--- src/rtl/load_sequencer.sv ---
// Splits a byte-addressed load command into AXI-sized read transactions with a bounded in-flight count.
// Optional build macro LOAD_SEQ_4K_BOUNDARY_EN keeps every transaction inside one 4 KiB page.
module load_sequencer #(
    parameter int AxiDataWidth   = 512,
    parameter int AxiAddrWidth   = 64,
    parameter int MaxBurstBeats  = 16,
    parameter int MaxOutstanding = 4,
    parameter int LenWidth       = 32
) (
    input  logic                    clk_i,
    input  logic                    rst_i,
    input  logic                    req_valid_i,
    output logic                    req_ready_o,
    input  logic [AxiAddrWidth-1:0] req_addr_i,
    input  logic [LenWidth-1:0]     req_nbytes_i,
    output logic                    meta_valid_o,
    input  logic                    meta_ready_i,
    output logic                    txn_valid_o,
    input  logic                    txn_ready_i,
    output logic [AxiAddrWidth-1:0] txn_addr_o,
    output logic [7:0]              txn_len_o,
    output logic [LenWidth-1:0]     txn_nbytes_o,
    output logic                    txn_last_o,
    input  logic                    txn_done_i,
    output logic                    busy_o,
    output logic                    done_o,
    output logic [1:0]              dbg_state_o
);

    localparam int BB  = AxiDataWidth / 8;
    localparam int BBW = $clog2(BB);
    localparam int CW  = LenWidth + 1;
    localparam int OW  = $clog2(MaxOutstanding + 1);
    localparam logic [CW-1:0] BURST_BYTES = CW'(MaxBurstBeats * BB);
    localparam logic [OW-1:0] MAX_OUT     = OW'(MaxOutstanding);

    typedef enum logic [1:0] {
        S_IDLE  = 2'd0,
        S_META  = 2'd1,
        S_SPLIT = 2'd2,
        S_DRAIN = 2'd3
    } state_t;

    state_t                  r_state;
    logic [AxiAddrWidth-1:0] r_cur_addr;
    logic [LenWidth-1:0]     r_remaining;
    logic [OW-1:0]           r_outstanding;
    logic                    r_busy;
    logic                    r_meta_valid;
    logic                    r_done;

    logic [CW-1:0] w_off;
    logic [CW-1:0] w_rem;
    logic [CW-1:0] w_lim;
    logic [CW-1:0] w_lim_eff;
    logic [CW-1:0] w_chunk;
    logic [CW-1:0] w_beats;
    logic [7:0]    w_len;
    logic          w_in_split;
    logic          w_last;
    logic          w_txn_fire;
    logic          w_done_dec;
    logic [OW-1:0] w_out_next;

    // Chunk math runs one bit wider than the byte count so the min() compare never sees a wrapped value.
    assign w_off = CW'(r_cur_addr[BBW-1:0]);
    assign w_rem = {1'b0, r_remaining};
    assign w_lim = BURST_BYTES - w_off;

`ifdef LOAD_SEQ_4K_BOUNDARY_EN
    logic [CW-1:0] w_lim_4k;
    assign w_lim_4k  = CW'(13'd4096) - CW'(r_cur_addr[11:0]);
    assign w_lim_eff = (w_lim_4k < w_lim) ? w_lim_4k : w_lim;
`else
    assign w_lim_eff = w_lim;
`endif

    assign w_chunk = (w_rem < w_lim_eff) ? w_rem : w_lim_eff;
    assign w_beats = (w_off + w_chunk + CW'(BB - 1)) >> BBW;
    assign w_len   = 8'(w_beats - CW'(1));
    assign w_last  = (w_chunk == w_rem);

    // Fields derive only from registers that hold while a transaction waits, so they stay stable until accepted.
    assign w_in_split   = (r_state == S_SPLIT);
    assign txn_valid_o  = w_in_split && (r_outstanding < MAX_OUT);
    assign txn_addr_o   = w_in_split ? r_cur_addr : '0;
    assign txn_len_o    = w_in_split ? w_len : 8'd0;
    assign txn_nbytes_o = w_in_split ? w_chunk[LenWidth-1:0] : '0;
    assign txn_last_o   = w_in_split && w_last;

    assign req_ready_o  = (r_state == S_IDLE) && !rst_i;
    assign meta_valid_o = r_meta_valid;
    assign busy_o       = r_busy;
    assign done_o       = r_done;
    assign dbg_state_o  = r_state;

    assign w_txn_fire = txn_valid_o && txn_ready_i;
    assign w_done_dec = txn_done_i && (r_outstanding != '0);

    always_comb begin
        w_out_next = r_outstanding;
        if (w_txn_fire && !w_done_dec) begin
            w_out_next = r_outstanding + OW'(1);
        end else if (!w_txn_fire && w_done_dec) begin
            w_out_next = r_outstanding - OW'(1);
        end
    end

    always_ff @(posedge clk_i or posedge rst_i) begin
        if (rst_i) begin
            r_state       <= S_IDLE;
            r_cur_addr    <= '0;
            r_remaining   <= '0;
            r_outstanding <= '0;
            r_busy        <= 1'b0;
            r_meta_valid  <= 1'b0;
            r_done        <= 1'b0;
        end else begin
            r_outstanding <= w_out_next;
            r_done        <= 1'b0;
            case (r_state)
                S_IDLE: begin
                    if (req_valid_i) begin
                        r_cur_addr  <= req_addr_i;
                        r_remaining <= req_nbytes_i;
                        if (req_nbytes_i != '0) begin
                            r_state      <= S_META;
                            r_busy       <= 1'b1;
                            r_meta_valid <= 1'b1;
                        end else begin
                            r_done <= 1'b1;
                        end
                    end
                end
                S_META: begin
                    if (meta_ready_i) begin
                        r_state      <= S_SPLIT;
                        r_meta_valid <= 1'b0;
                    end
                end
                S_SPLIT: begin
                    if (w_txn_fire) begin
                        r_cur_addr  <= r_cur_addr + AxiAddrWidth'(w_chunk);
                        r_remaining <= r_remaining - w_chunk[LenWidth-1:0];
                        if (w_last) begin
                            r_state <= S_DRAIN;
                        end
                    end
                end
                S_DRAIN: begin
                    // Looks at the post-update count so a final txn_done_i this cycle still closes the command.
                    if (w_out_next == '0) begin
                        r_state <= S_IDLE;
                        r_busy  <= 1'b0;
                        r_done  <= 1'b1;
                    end
                end
                default: r_state <= S_IDLE;
            endcase
        end
    end

endmodule

--- config.mk ---
export PLATFORM = asap7
export DESIGN_NAME = load_sequencer
export DESIGN_NICKNAME = d
export VERILOG_FILES = /design/src/rtl/load_sequencer.sv
export SDC_FILE = /design/constraint.sdc
export NUM_CORES = 1
export LEC_CHECK = 0
export ABC_AREA = 1
export BUFFER_PORTS_ARGS = -buffer_cell BUFx4_ASAP7_75t_R
export CORE_ASPECT_RATIO = 1.25
export CORE_UTILIZATION = 59
export CORNER = TC
export CTS_CLUSTER_DIAMETER = 20
export DETAILED_ROUTE_END_ITERATION = 8
export HOLD_SLACK_MARGIN = 5.0
export MAX_ROUTING_LAYER = M5
export PLACE_DENSITY = 0.84
export SYNTH_ARGS = -nofsm -noshare
export SYNTH_HDL_FRONTEND = slang
export SYNTH_SLANG_ARGS = --single-unit
--- constraint.sdc ---
# times in ps, capacitances in fF
create_clock -name clk_i -period 990 [get_ports clk_i]
set_input_delay 148.5 -clock clk_i [delete_from_list [all_inputs] [get_ports clk_i]]
set_output_delay 148.5 -clock clk_i [all_outputs]
set_load 5 [all_outputs]
==> results.md, run 1 <==
- Status: complete, no violations
- Antenna-violating nets left: 0
- Achievable Freq: 1.04 GHz
- CTS Buf Count: 9
- Post-route insts no fill: 1950
- Pre-CTS WS: 96.6 ps
- 1st-iter DRT viols: 326
- Mean post-synth cell area: 0.113 µm²
- Top FF cell, synth: DFFASRHQNx1
- M3 Routed Length: 2570 µm
- Power per Cell Area: 9680 nW/µm²
- WL per Instance: 2.44 µm
- Compound-Gate Fraction of Synth Area: 0.281
- Critical path origin: r_cur_addr[2]
- # setup viols final: 0
- Top cell type's share of synthesized area: 0.222
- Vias per cell: 7.86
- CP endpoint kind: output pin
- GR Layer Usage M4: 0.0313
- Gr usage total: 0.196
- Final min period: 963 ps
- Worst-Margin Slew: 285 ps
- Vias: 15326
- Static Leak: 144 nW
- Hold_sp: r_cur_addr[47]
- DRT M2 WL: 1410 µm
- Adder-Cell Fraction of Synth Area: 0.00633
- Clock root buffer master: BUFx4
- Total of max-cap violations: 0
- Simple-Gate Fraction of Synth Area: 0.355
- Die Wd: 17.5 µm
- Yosys Warn Count: 1
- Max-slew headroom: 0.110
- Total grt overflow: 0
- Worst Skew: 6.47 ps
- Hold Path Class: reg -> reg
- Initial Util: 0.599
- I/O pin cnt: 214
- Seq/Total Area, Yosys: 0.222
- Slew Limit Fails: 0
- Clk pin slew, worst setup/hold paths: 33 ps
- Diodes inserted: 0
- CP most frequent cell: NAND2x1
- XOR/XNOR share of the synthesized area: 0.0398
- Drt pass-1 iters: 4
- Largest net degree at the start of global routing: 100
- Rows: 71
- Vias in the first global route: 14076
- I/O Buffers: 192
- Crit start category: flip-flop
- Post-synthesis async set-or-reset flop share: 1.00
- Main combinational cell family by area after synthesis: simple AND/OR/NAND/NOR gates
- Crit path kind: reg -> out
- Die area: 374 µm²
- Synth Cell Area: 177 µm²
- Placed cells: 1925
- R2R Path Start: r_cur_addr[0]
- Final Cell Area: 203 µm²
- Number of distinct library cells after synthesis: 41
- CP arrival: 814 ps
- Worst Hold Margin: 58.0 ps
- Post-DP HPWL: 3690 µm
- Area grow syn2layout: 14.3%
- Routed WL: 4750 µm
- Slowest stage cell on the critical path: DFFASRHQNx1
- Cts repair resizes: 0
- Tcrit/Tclk final: 0.973
- CP Max Fanout: 17
- CP required: 842 ps
- DR WL M4: 582 µm
- Cells after Synth: 1564
- Core area: 296 µm²
- CTS Sinks: 104
- Final GP Congestion: 0.733
- Gr busiest metal: M3
- Clk Latency, worst-skew pair: 72 ps
- Fraction of layout cells with a size suffix above 1: 0.236
- Final Net Count: 1906
- Worst VDD drop: 3.33 mV
- Total power: 1.96 mW
- Worst setup margin: 27.2 ps
- Area contributors post-synth: DFFASRHQNx1, AOI21x1, NOR2x1, AND3x1, NAND2x1
- RSZ-0062 raised after global routing: no
- Max incr delay on CP: 86 ps
- M2 usage: 0.315
- FF+latch count, synth: 104
- Endpoints failing hold: 0
- Count leader, synth: INVx1
- Fillers: 1643
- Final Util: 0.685
- Area of placed instances: 200 µm²
- Residual DRC count: 0
- Die height: 21.4 µm
- Routing usage on M3: 0.339
- Fin Setup TNS: 0 ps
- Commonest cells in the synthesized netlist: INVx1, NOR2x1, AOI21x1, AND3x1, NAND2x1
- CTS tree: done
- H-tree levels: 3
- Clock Tree Buf Depth: 2
- First-pass GRT wire length: 7250 µm
- Yosys top cell by area: DFFASRHQNx1
final cells by class:
type	instances	area, µm²	share of cell area
Inverter	202	9.00	0.0444
Timing Repair Buffer	211	21.4	0.106
Clock inverter	3	0.554	0.00273
Clock buffer	13	1.68	0.00827
Multi-Input combinational cell	1150	121	0.597
Tie cell	125	5.47	0.0270
Sequential cell	104	39.4	0.195
Tap cell	142	4.14	0.0204
final timing paths:
check                                 end  slack (ps)  cells past startpoint
max reg2reg                r_cur_addr[62]         185                     23
min                        r_cur_addr[47]          58                      1
min in group asynchronous  r_cur_addr[33]         104                      2
max in group asynchronous  r_cur_addr[10]         735                      3
max                          txn_len_o[3]          27                     25
min reg2reg                r_cur_addr[47]          58                      1
metal layers:
metal	vias up	part of all wire
M2	8203	0.30
M5	0	0.040
M1	5622	-
M3	1307	0.54
M7	-	0
M6	0	0
M4	194	0.12
worst max-delay path: cells and delay by family, from the launching register on:
kind                   cells  cell delay, ps
AO/OA/AOI/OAI              8             213
AND/OR/NAND/NOR           12             322
flip-flops                 1              86
buffers and inverters      5             110
cell families (layout without fill, tap and decap cells):
group                      Yosys count  count (layout)
AOI/OAI and AO/OA                  449             449
xor gates and xnor gates            44              44
adders and majority gates            8               8
buffers and inverters              308             429
DFF                                104             104
other                                2             125
and+or+nand+nor                    649             649
registers in the layout, indices dropped and copies added, names as in the netlist:
signal and count:
r_remaining 32, done_o 1, r_cur_addr 64, dbg_state_o 2, busy_o 1, r_outstanding 3, meta_valid_o 1
repair_timing:
item,CTS,global route
setup endpoints to repair,0,6
hold buffers,0,0
setup buffers,0,9
report_power, final:
group / internal (mW) / total [mW] / leakage, nW / switching [mW]
Clock: 0.0339 / 0.0807 / 2.61 / 0.0467
Sequential: 0.227 / 0.309 / 18.8 / 0.0814
Combinational: 0.637 / 1.57 / 123 / 0.936
Total: 0.898 / 1.96 / 144 / 1.06
cells in the final DEF (no fill, tap or decap), types with 45 or more instances in the layout:
cell and count:
NOR2x1 156, AO21x1 103, TIEHIx1 104, NAND2x1 129
INVx1 195, AND2x2 45, DFFASRHQNx1 104, BUFx4 201
OAI21x1 92, AND3x1 140, OA21x2 49, AOI21x1 154
Power figures use the tool's default switching activity.
==> run 2: changes to the inputs <==
- CORE_MARGIN: unset -> 2.5
- CORE_UTILIZATION: 59 -> 50
- PLACE_DENSITY: 0.84 -> 0.73
- SLEW_MARGIN: unset -> 25
==> results.md, run 2 (synthesized netlist as in run 1, its figures left out) <==
- Total of max-cap violations: 0 (unchanged)
- Clock root buffer master: BUFx4 (unchanged)
- DRT M2 WL: 1710 µm (was 1410 µm)
- CP most frequent cell: NAND2x1 (unchanged)
- Tcrit/Tclk final: 0.956 (was 0.973)
- CP endpoint kind: output pin (unchanged)
- Area of placed instances: 200 µm² (about the same)
- # Post-CTS Setup Buffers: 0 (unchanged)
- R2R Path Start: r_cur_addr[2] (was r_cur_addr[0])
- Cts repair resizes: 0 (unchanged)
- Status: complete, no violations (unchanged)
- Die area: 569 µm² (was 374 µm²)
- Critical path origin: r_cur_addr[2] (unchanged)
- I/O Buffers: 192 (unchanged)
- Crit start category: flip-flop (unchanged)
- Clk Latency, worst-skew pair: 73 ps (was 72 ps)
- Final GP Congestion: 0.672 (was 0.733)
- 1st-iter DRT viols: 358 (was 326)
- H-tree levels: 3 (unchanged)
- Drt pass-1 iters: 4 (unchanged)
- Most flop-heavy register: r_cur_addr (unchanged)
- Final Cell Area: 202 µm² (was 203 µm²)
- Hold Path Class: reg -> reg (unchanged)
- Diodes inserted: 0 (unchanged)
- Most frequent cells in the layout: BUFx4, INVx1, NOR2x1, AOI21x1, AND3x1 (unchanged)
- Largest net degree at the start of global routing: 100 (unchanged)
- Max incr delay on CP: 87 ps (was 86 ps)
- Worst VDD drop: 3.71 mV (was 3.33 mV)
- CP Max Fanout: 17 (unchanged)
- Die height: 26.1 µm (was 21.4 µm)
- Crit path kind: reg -> out (unchanged)
- CTS Buf Count: 9 (unchanged)
- Worst Skew: 7.15 ps (was 6.47 ps)
- CP Cell Sequence: NAND2x2, INVx1, NAND2x1, AOI21x1, INVx1, NAND2x1, NOR2x1, NAND2x1, NOR2x1, INVx1, OAI21x1, NOR2x2, NAND2x1, AOI21x1, OAI21x1, NAND2x1, NOR2x1, AOI21x1, XOR2x2, AOI21x1, NAND2x1, NOR2x1, BUFx4
- WL per Instance: 2.69 µm (was 2.44 µm)
- CP required: 842 ps (about the same)
- Vias per cell: 7.74 (was 7.86)
- Final min period: 946 ps (was 963 ps)
- Fraction of layout cells with a size suffix above 1: 0.235 (was 0.236)
- Clock Tree Buf Depth: 2 (unchanged)
- First-pass GRT wire length: 7860 µm (was 7250 µm)
- Max-slew headroom: 0.304 (was 0.110)
- Area grow syn2layout: 14.1% (was 14.3%)
- Antenna-violating nets left: 0 (unchanged)
- Endpoints failing hold: 0 (unchanged)
- Routed WL: 5280 µm (was 4750 µm)
- I/O pin cnt: 214 (unchanged)
- Post-route insts no fill: 1960 (was 1950)
- Static Leak: 143 nW (was 144 nW)
- Rows: 77 (was 71)
- Fin Setup TNS: 0 ps (unchanged)
- Residual DRC count: 0 (unchanged)
- Commonest non-fill, non-tap cell in the layout: BUFx4 (unchanged)
- Vias: 15167 (was 15326)
- Die Wd: 21.8 µm (was 17.5 µm)
- CP top delay family: simple AND/OR/NAND/NOR gates (unchanged)
- Initial Util: 0.508 (was 0.599)
- Total buffers and inverters traversed by the critical path: 4 (was 5)
- Core area: 349 µm² (was 296 µm²)
- Worst-Margin Slew: 223 ps (was 285 ps)
- Slowest stage cell on the critical path: DFFASRHQNx1 (unchanged)
- # hold bufs at CTS: 0 (unchanged)
- Clk pin slew, worst setup/hold paths: 33 ps (about the same)
- Power per Cell Area: 9640 nW/µm² (was 9680 nW/µm²)
- CTS Sinks: 104 (unchanged)
- Post-DP HPWL: 4170 µm (was 3690 µm)
- Max reg flops: 64 (unchanged)
- Slew Limit Fails: 0 (unchanged)
- Worst Hold Margin: 58.9 ps (was 58.0 ps)
- RSZ-0062 raised after global routing: no (unchanged)
- Total grt overflow: 0 (unchanged)
- CTS tree: done (unchanged)
- Gr usage total: 0.142 (was 0.196)
- Vias in the first global route: 13645 (was 14076)
- Achievable Freq: 1.06 GHz (was 1.04 GHz)
- # setup viols final: 0 (unchanged)
- CP arrival: 798 ps (was 814 ps)
- Largest regs: r_cur_addr (64), r_remaining (32), r_outstanding (3) (unchanged)
- M3 Routed Length: 2640 µm (was 2570 µm)
- DR WL M4: 705 µm (was 582 µm)
- Placed cells: 1940 (was 1925)
- Final Util: 0.579 (was 0.685)
- Final Net Count: 1906 (unchanged)
- Hold_sp: r_cur_addr[47] (unchanged)
-- run 2: cell types whose count changed in the layout (fill, tap and decap cells not counted), sizes merged --
cell,change
BUF,-3
INV,+1
-- run 2: final cells by class --
type	instances	area, µm²
Inverter	202	9.00
Clock buffer	10	0.991
Tap cell	154	4.49
Timing Repair Buffer	211	21.4
Tie cell	125	5.47
Multi-Input combinational cell	1150	121
Clock inverter	4	0.583
Sequential cell	104	39.4
Fill cell	2021	147
-- run 2: routing by layer --
| layer | share of wire | vias to the layer above | GRT usage |
|---|---|---|---|
| M1 | - | 5620 | - |
| M2 | 0.32 | 8255 | 0.224 |
| M3 | 0.50 | 1130 | 0.230 |
| M4 | 0.13 | 162 | 0.0432 |
| M5 | 0.042 | 0 | 0.0314 |
| M6 | 0 | 0 | - |
| M7 | 0 | - | - |
-- run 2: where the power goes --
group | internal [mW] | total (mW) | switching, mW
logic | 0.635 | 1.58 | 0.945
registers | 0.227 | 0.305 | 0.0777
clock network | 0.0198 | 0.0653 | 0.0455
total | 0.882 | 1.95 | 1.07
-- run 2: final timing paths --
kind	endpoint	slack [ps]	cells past startpoint
min	r_cur_addr[47]	59	1
max in group asynchronous	r_cur_addr[48]	768	3
max	txn_len_o[6]	44	23
min in group asynchronous	meta_valid_o	99	2
min reg2reg	r_cur_addr[47]	59	1
max reg2reg	r_cur_addr[38]	191	24
-- run 2: through the flow --
step	setup WS (ps)	total power, mW
2_1_floorplan	175	1.61
3_3_place_gp	120	1.86
3_5_place_dp	105	1.87
4_1_cts	22.9	1.94
5_1_grt	8.16	2.03
6_report	43.6	1.95
==> run 3: changes to the inputs <==
- clock period: 990 -> 1110 ps (I/O delays scaled with it)
==> results.md, run 3 (synthesized netlist as in run 1, its figures left out) <==
- Status: complete, no violations (unchanged)
- Initial Util: 0.508 (unchanged)
- Vias: 15289 (was 15167)
- Final Cell Area: 202 µm² (about the same)
- Area grow syn2layout: 14.2% (was 14.1%)
- Slowest stage cell on the critical path: DFFASRHQNx1 (unchanged)
- DR WL M4: 747 µm (was 705 µm)
- Hold Path Class: reg -> reg (unchanged)
- CP required: 944 ps (was 842 ps)
- Commonest non-fill, non-tap cell in the layout: BUFx4 (unchanged)
- # setup viols final: 0 (unchanged)
- WL per Instance: 2.68 µm (was 2.69 µm)
- Total of max-cap violations: 0 (unchanged)
- Final Net Count: 1900 (was 1906)
- DRT M2 WL: 1660 µm (was 1710 µm)
- CP most frequent cell: INVx1 (was NAND2x1)
- Largest net degree at the start of global routing: 100 (unchanged)
- Static Leak: 144 nW (was 143 nW)
- Worst r2r path cells: 19 (was 24)
- Area of placed instances: 200 µm² (about the same)
- Tcrit/Tclk final: 0.915
- Vias in the first global route: 13521 (was 13645)
- # hold bufs at CTS: 0 (unchanged)
- Rows: 77 (unchanged)
- Achievable Freq: 0.984 GHz
- CP Max Fanout: 11 (was 17)
- I/O pin cnt: 214 (unchanged)
- Largest regs: r_cur_addr (64), r_remaining (32), r_outstanding (3) (unchanged)
- Max reg flops: 64 (unchanged)
- Die height: 26.1 µm (unchanged)
- CTS Buf Count: 9 (unchanged)
- Final min period: 1016 ps
- Clk pin slew, worst setup/hold paths: 34 ps (was 33 ps)
- Clock Tree Buf Depth: 2 (unchanged)
- CTS tree: done (unchanged)
- I/O Buffers: 192 (unchanged)
- Core area: 349 µm² (unchanged)
- Slew Limit Fails: 0 (unchanged)
- Most frequent cells in the layout: BUFx4, INVx1, NOR2x1, AOI21x1, AND3x1 (unchanged)
- Die area: 569 µm² (unchanged)
- Endpoints failing hold: 0 (unchanged)
- Max-slew headroom: 0.267 (was 0.304)
- M3 Routed Length: 2580 µm (was 2640 µm)
- Cts repair resizes: 0 (unchanged)
- Fin Setup TNS: 0 ps (unchanged)
- Crit start category: flip-flop (unchanged)
- Worst Skew: 7.87 ps (was 7.15 ps)
- RSZ-0062 raised after global routing: no (unchanged)
- Pre-CTS WS: 184 ps (was 105 ps)
- Vias per cell: 7.82 (was 7.74)
- Antenna-violating nets left: 0 (unchanged)
- # Post-CTS Setup Buffers: 0 (unchanged)
- Routed WL: 5230 µm (was 5280 µm)
- Worst-Margin Slew: 235 ps (was 223 ps)
- Diodes inserted: 0 (unchanged)
- Worst setup margin: 94.1 ps (was 43.6 ps)
- Uppermost layer routed: M5 (unchanged)
- Total grt overflow: 0 (unchanged)
- Clk Latency, worst-skew pair: 73 ps (about the same)
- Fillers: 1974 (was 2021)
- CTS Sinks: 104 (unchanged)
- Worst VDD drop: 4.27 mV (was 3.71 mV)
- Post-DP HPWL: 4140 µm (was 4170 µm)
- Power per Cell Area: 8610 nW/µm² (was 9640 nW/µm²)
- Fraction of layout cells with a size suffix above 1: 0.233 (was 0.235)
- CP endpoint kind: output pin (unchanged)
- Residual DRC count: 0 (unchanged)
- Die Wd: 21.8 µm (unchanged)
- First-pass GRT wire length: 7730 µm (was 7860 µm)
- Most flop-heavy register: r_cur_addr (unchanged)
- CP arrival: 849 ps (was 798 ps)
- Final GP Congestion: 0.669 (was 0.672)
- Clock root buffer master: BUFx4 (unchanged)
- Hold path cells: 1 (unchanged)
- Gr usage total: 0.140 (was 0.142)
- Crit path kind: reg -> out (unchanged)
- 1st-iter DRT viols: 301 (was 358)
- Drt pass-1 iters: 5 (was 4)
- H-tree levels: 3 (unchanged)
- CP Cell Sequence: INVx1, NOR2x2, AO21x1, NAND2x1, INVx1, NAND2x1, AOI21x1, NAND2x2, NAND2x2, NAND2x2, XOR2x2, NOR2x1, INVx1, OAI21x1, INVx1, AOI21x1, NAND2x1, NOR2x1, BUFx4 (was NAND2x2, INVx1, NAND2x1, AOI21x1, INVx1, NAND2x1, NOR2x1, NAND2x1, NOR2x1, INVx1, OAI21x1, NOR2x2, NAND2x1, AOI21x1, OAI21x1, NAND2x1, NOR2x1, AOI21x1, XOR2x2, AOI21x1, NAND2x1, NOR2x1, BUFx4)
- Max incr delay on CP: 114 ps (was 87 ps)
[run 3: cell count changes in the layout (fill, tap and decap cells not counted), sizes merged]
cell | previous run | this run
CKINVDC | 1 | 0
INV | 205 | 206
BUF | 221 | 217
[run 3: worst paths after layout]
path	startpoint	to	slack (ps)
worst min-delay path	r_cur_addr[47]	r_cur_addr[47]	58
max in group asynchronous	rst_i	r_cur_addr[8]	856
worst min register to register	r_cur_addr[47]	r_cur_addr[47]	58
min in group asynchronous	rst_i	meta_valid_o	113
worst max-delay path	r_cur_addr[5]	txn_len_o[5]	94
worst max register to register	r_cur_addr[5]	r_cur_addr[62]	264
[run 3: final cells by class]
type,count,area (µm²),share of cell area
Tie cell,125,5.47,0.0270
Timing Repair Buffer,205,21.4,0.106
Tap cell,154,4.49,0.0222
Clock inverter,4,0.437,0.00216
Sequential cell,104,39.4,0.195
Multi-Input combinational cell,1150,121,0.598
Clock buffer,12,1.27,0.00627
Inverter,202,9.00,0.0444
[run 3: worst max-delay path, delay by kind of cell (launching register included)]
kind / cells / cell delay [ps]
flops: 1 / 114
compound gates: 4 / 116
xor+xnor: 1 / 40
simple gates: 9 / 304
buf+inv: 5 / 188
[run 3: metal layers]
metal	vias to the layer above	track usage
M1	5611	-
M2	8339	0.218
M3	1188	0.223
M4	151	0.0467
M5	0	0.0344
M6	0	-
M7	-	-
[run 3: through the flow]
stage                util  cells  power [mW]  hold slack [ps]
floorplan               -   1687        1.43             56.4
global placement    0.573   1938        1.66             58.2
detailed placement  0.573   1938        1.67             58.6
CTS                 0.578   1954        1.73             57.8
global route        0.580   1956        1.81             60.0
finish              0.580   1956        1.74             57.8
[run 3: where the power goes]
group | internal, mW | switching [mW] | total (mW)
registers | 0.203 | 0.0757 | 0.278
logic | 0.566 | 0.834 | 1.40
clock network | 0.0226 | 0.0423 | 0.0649
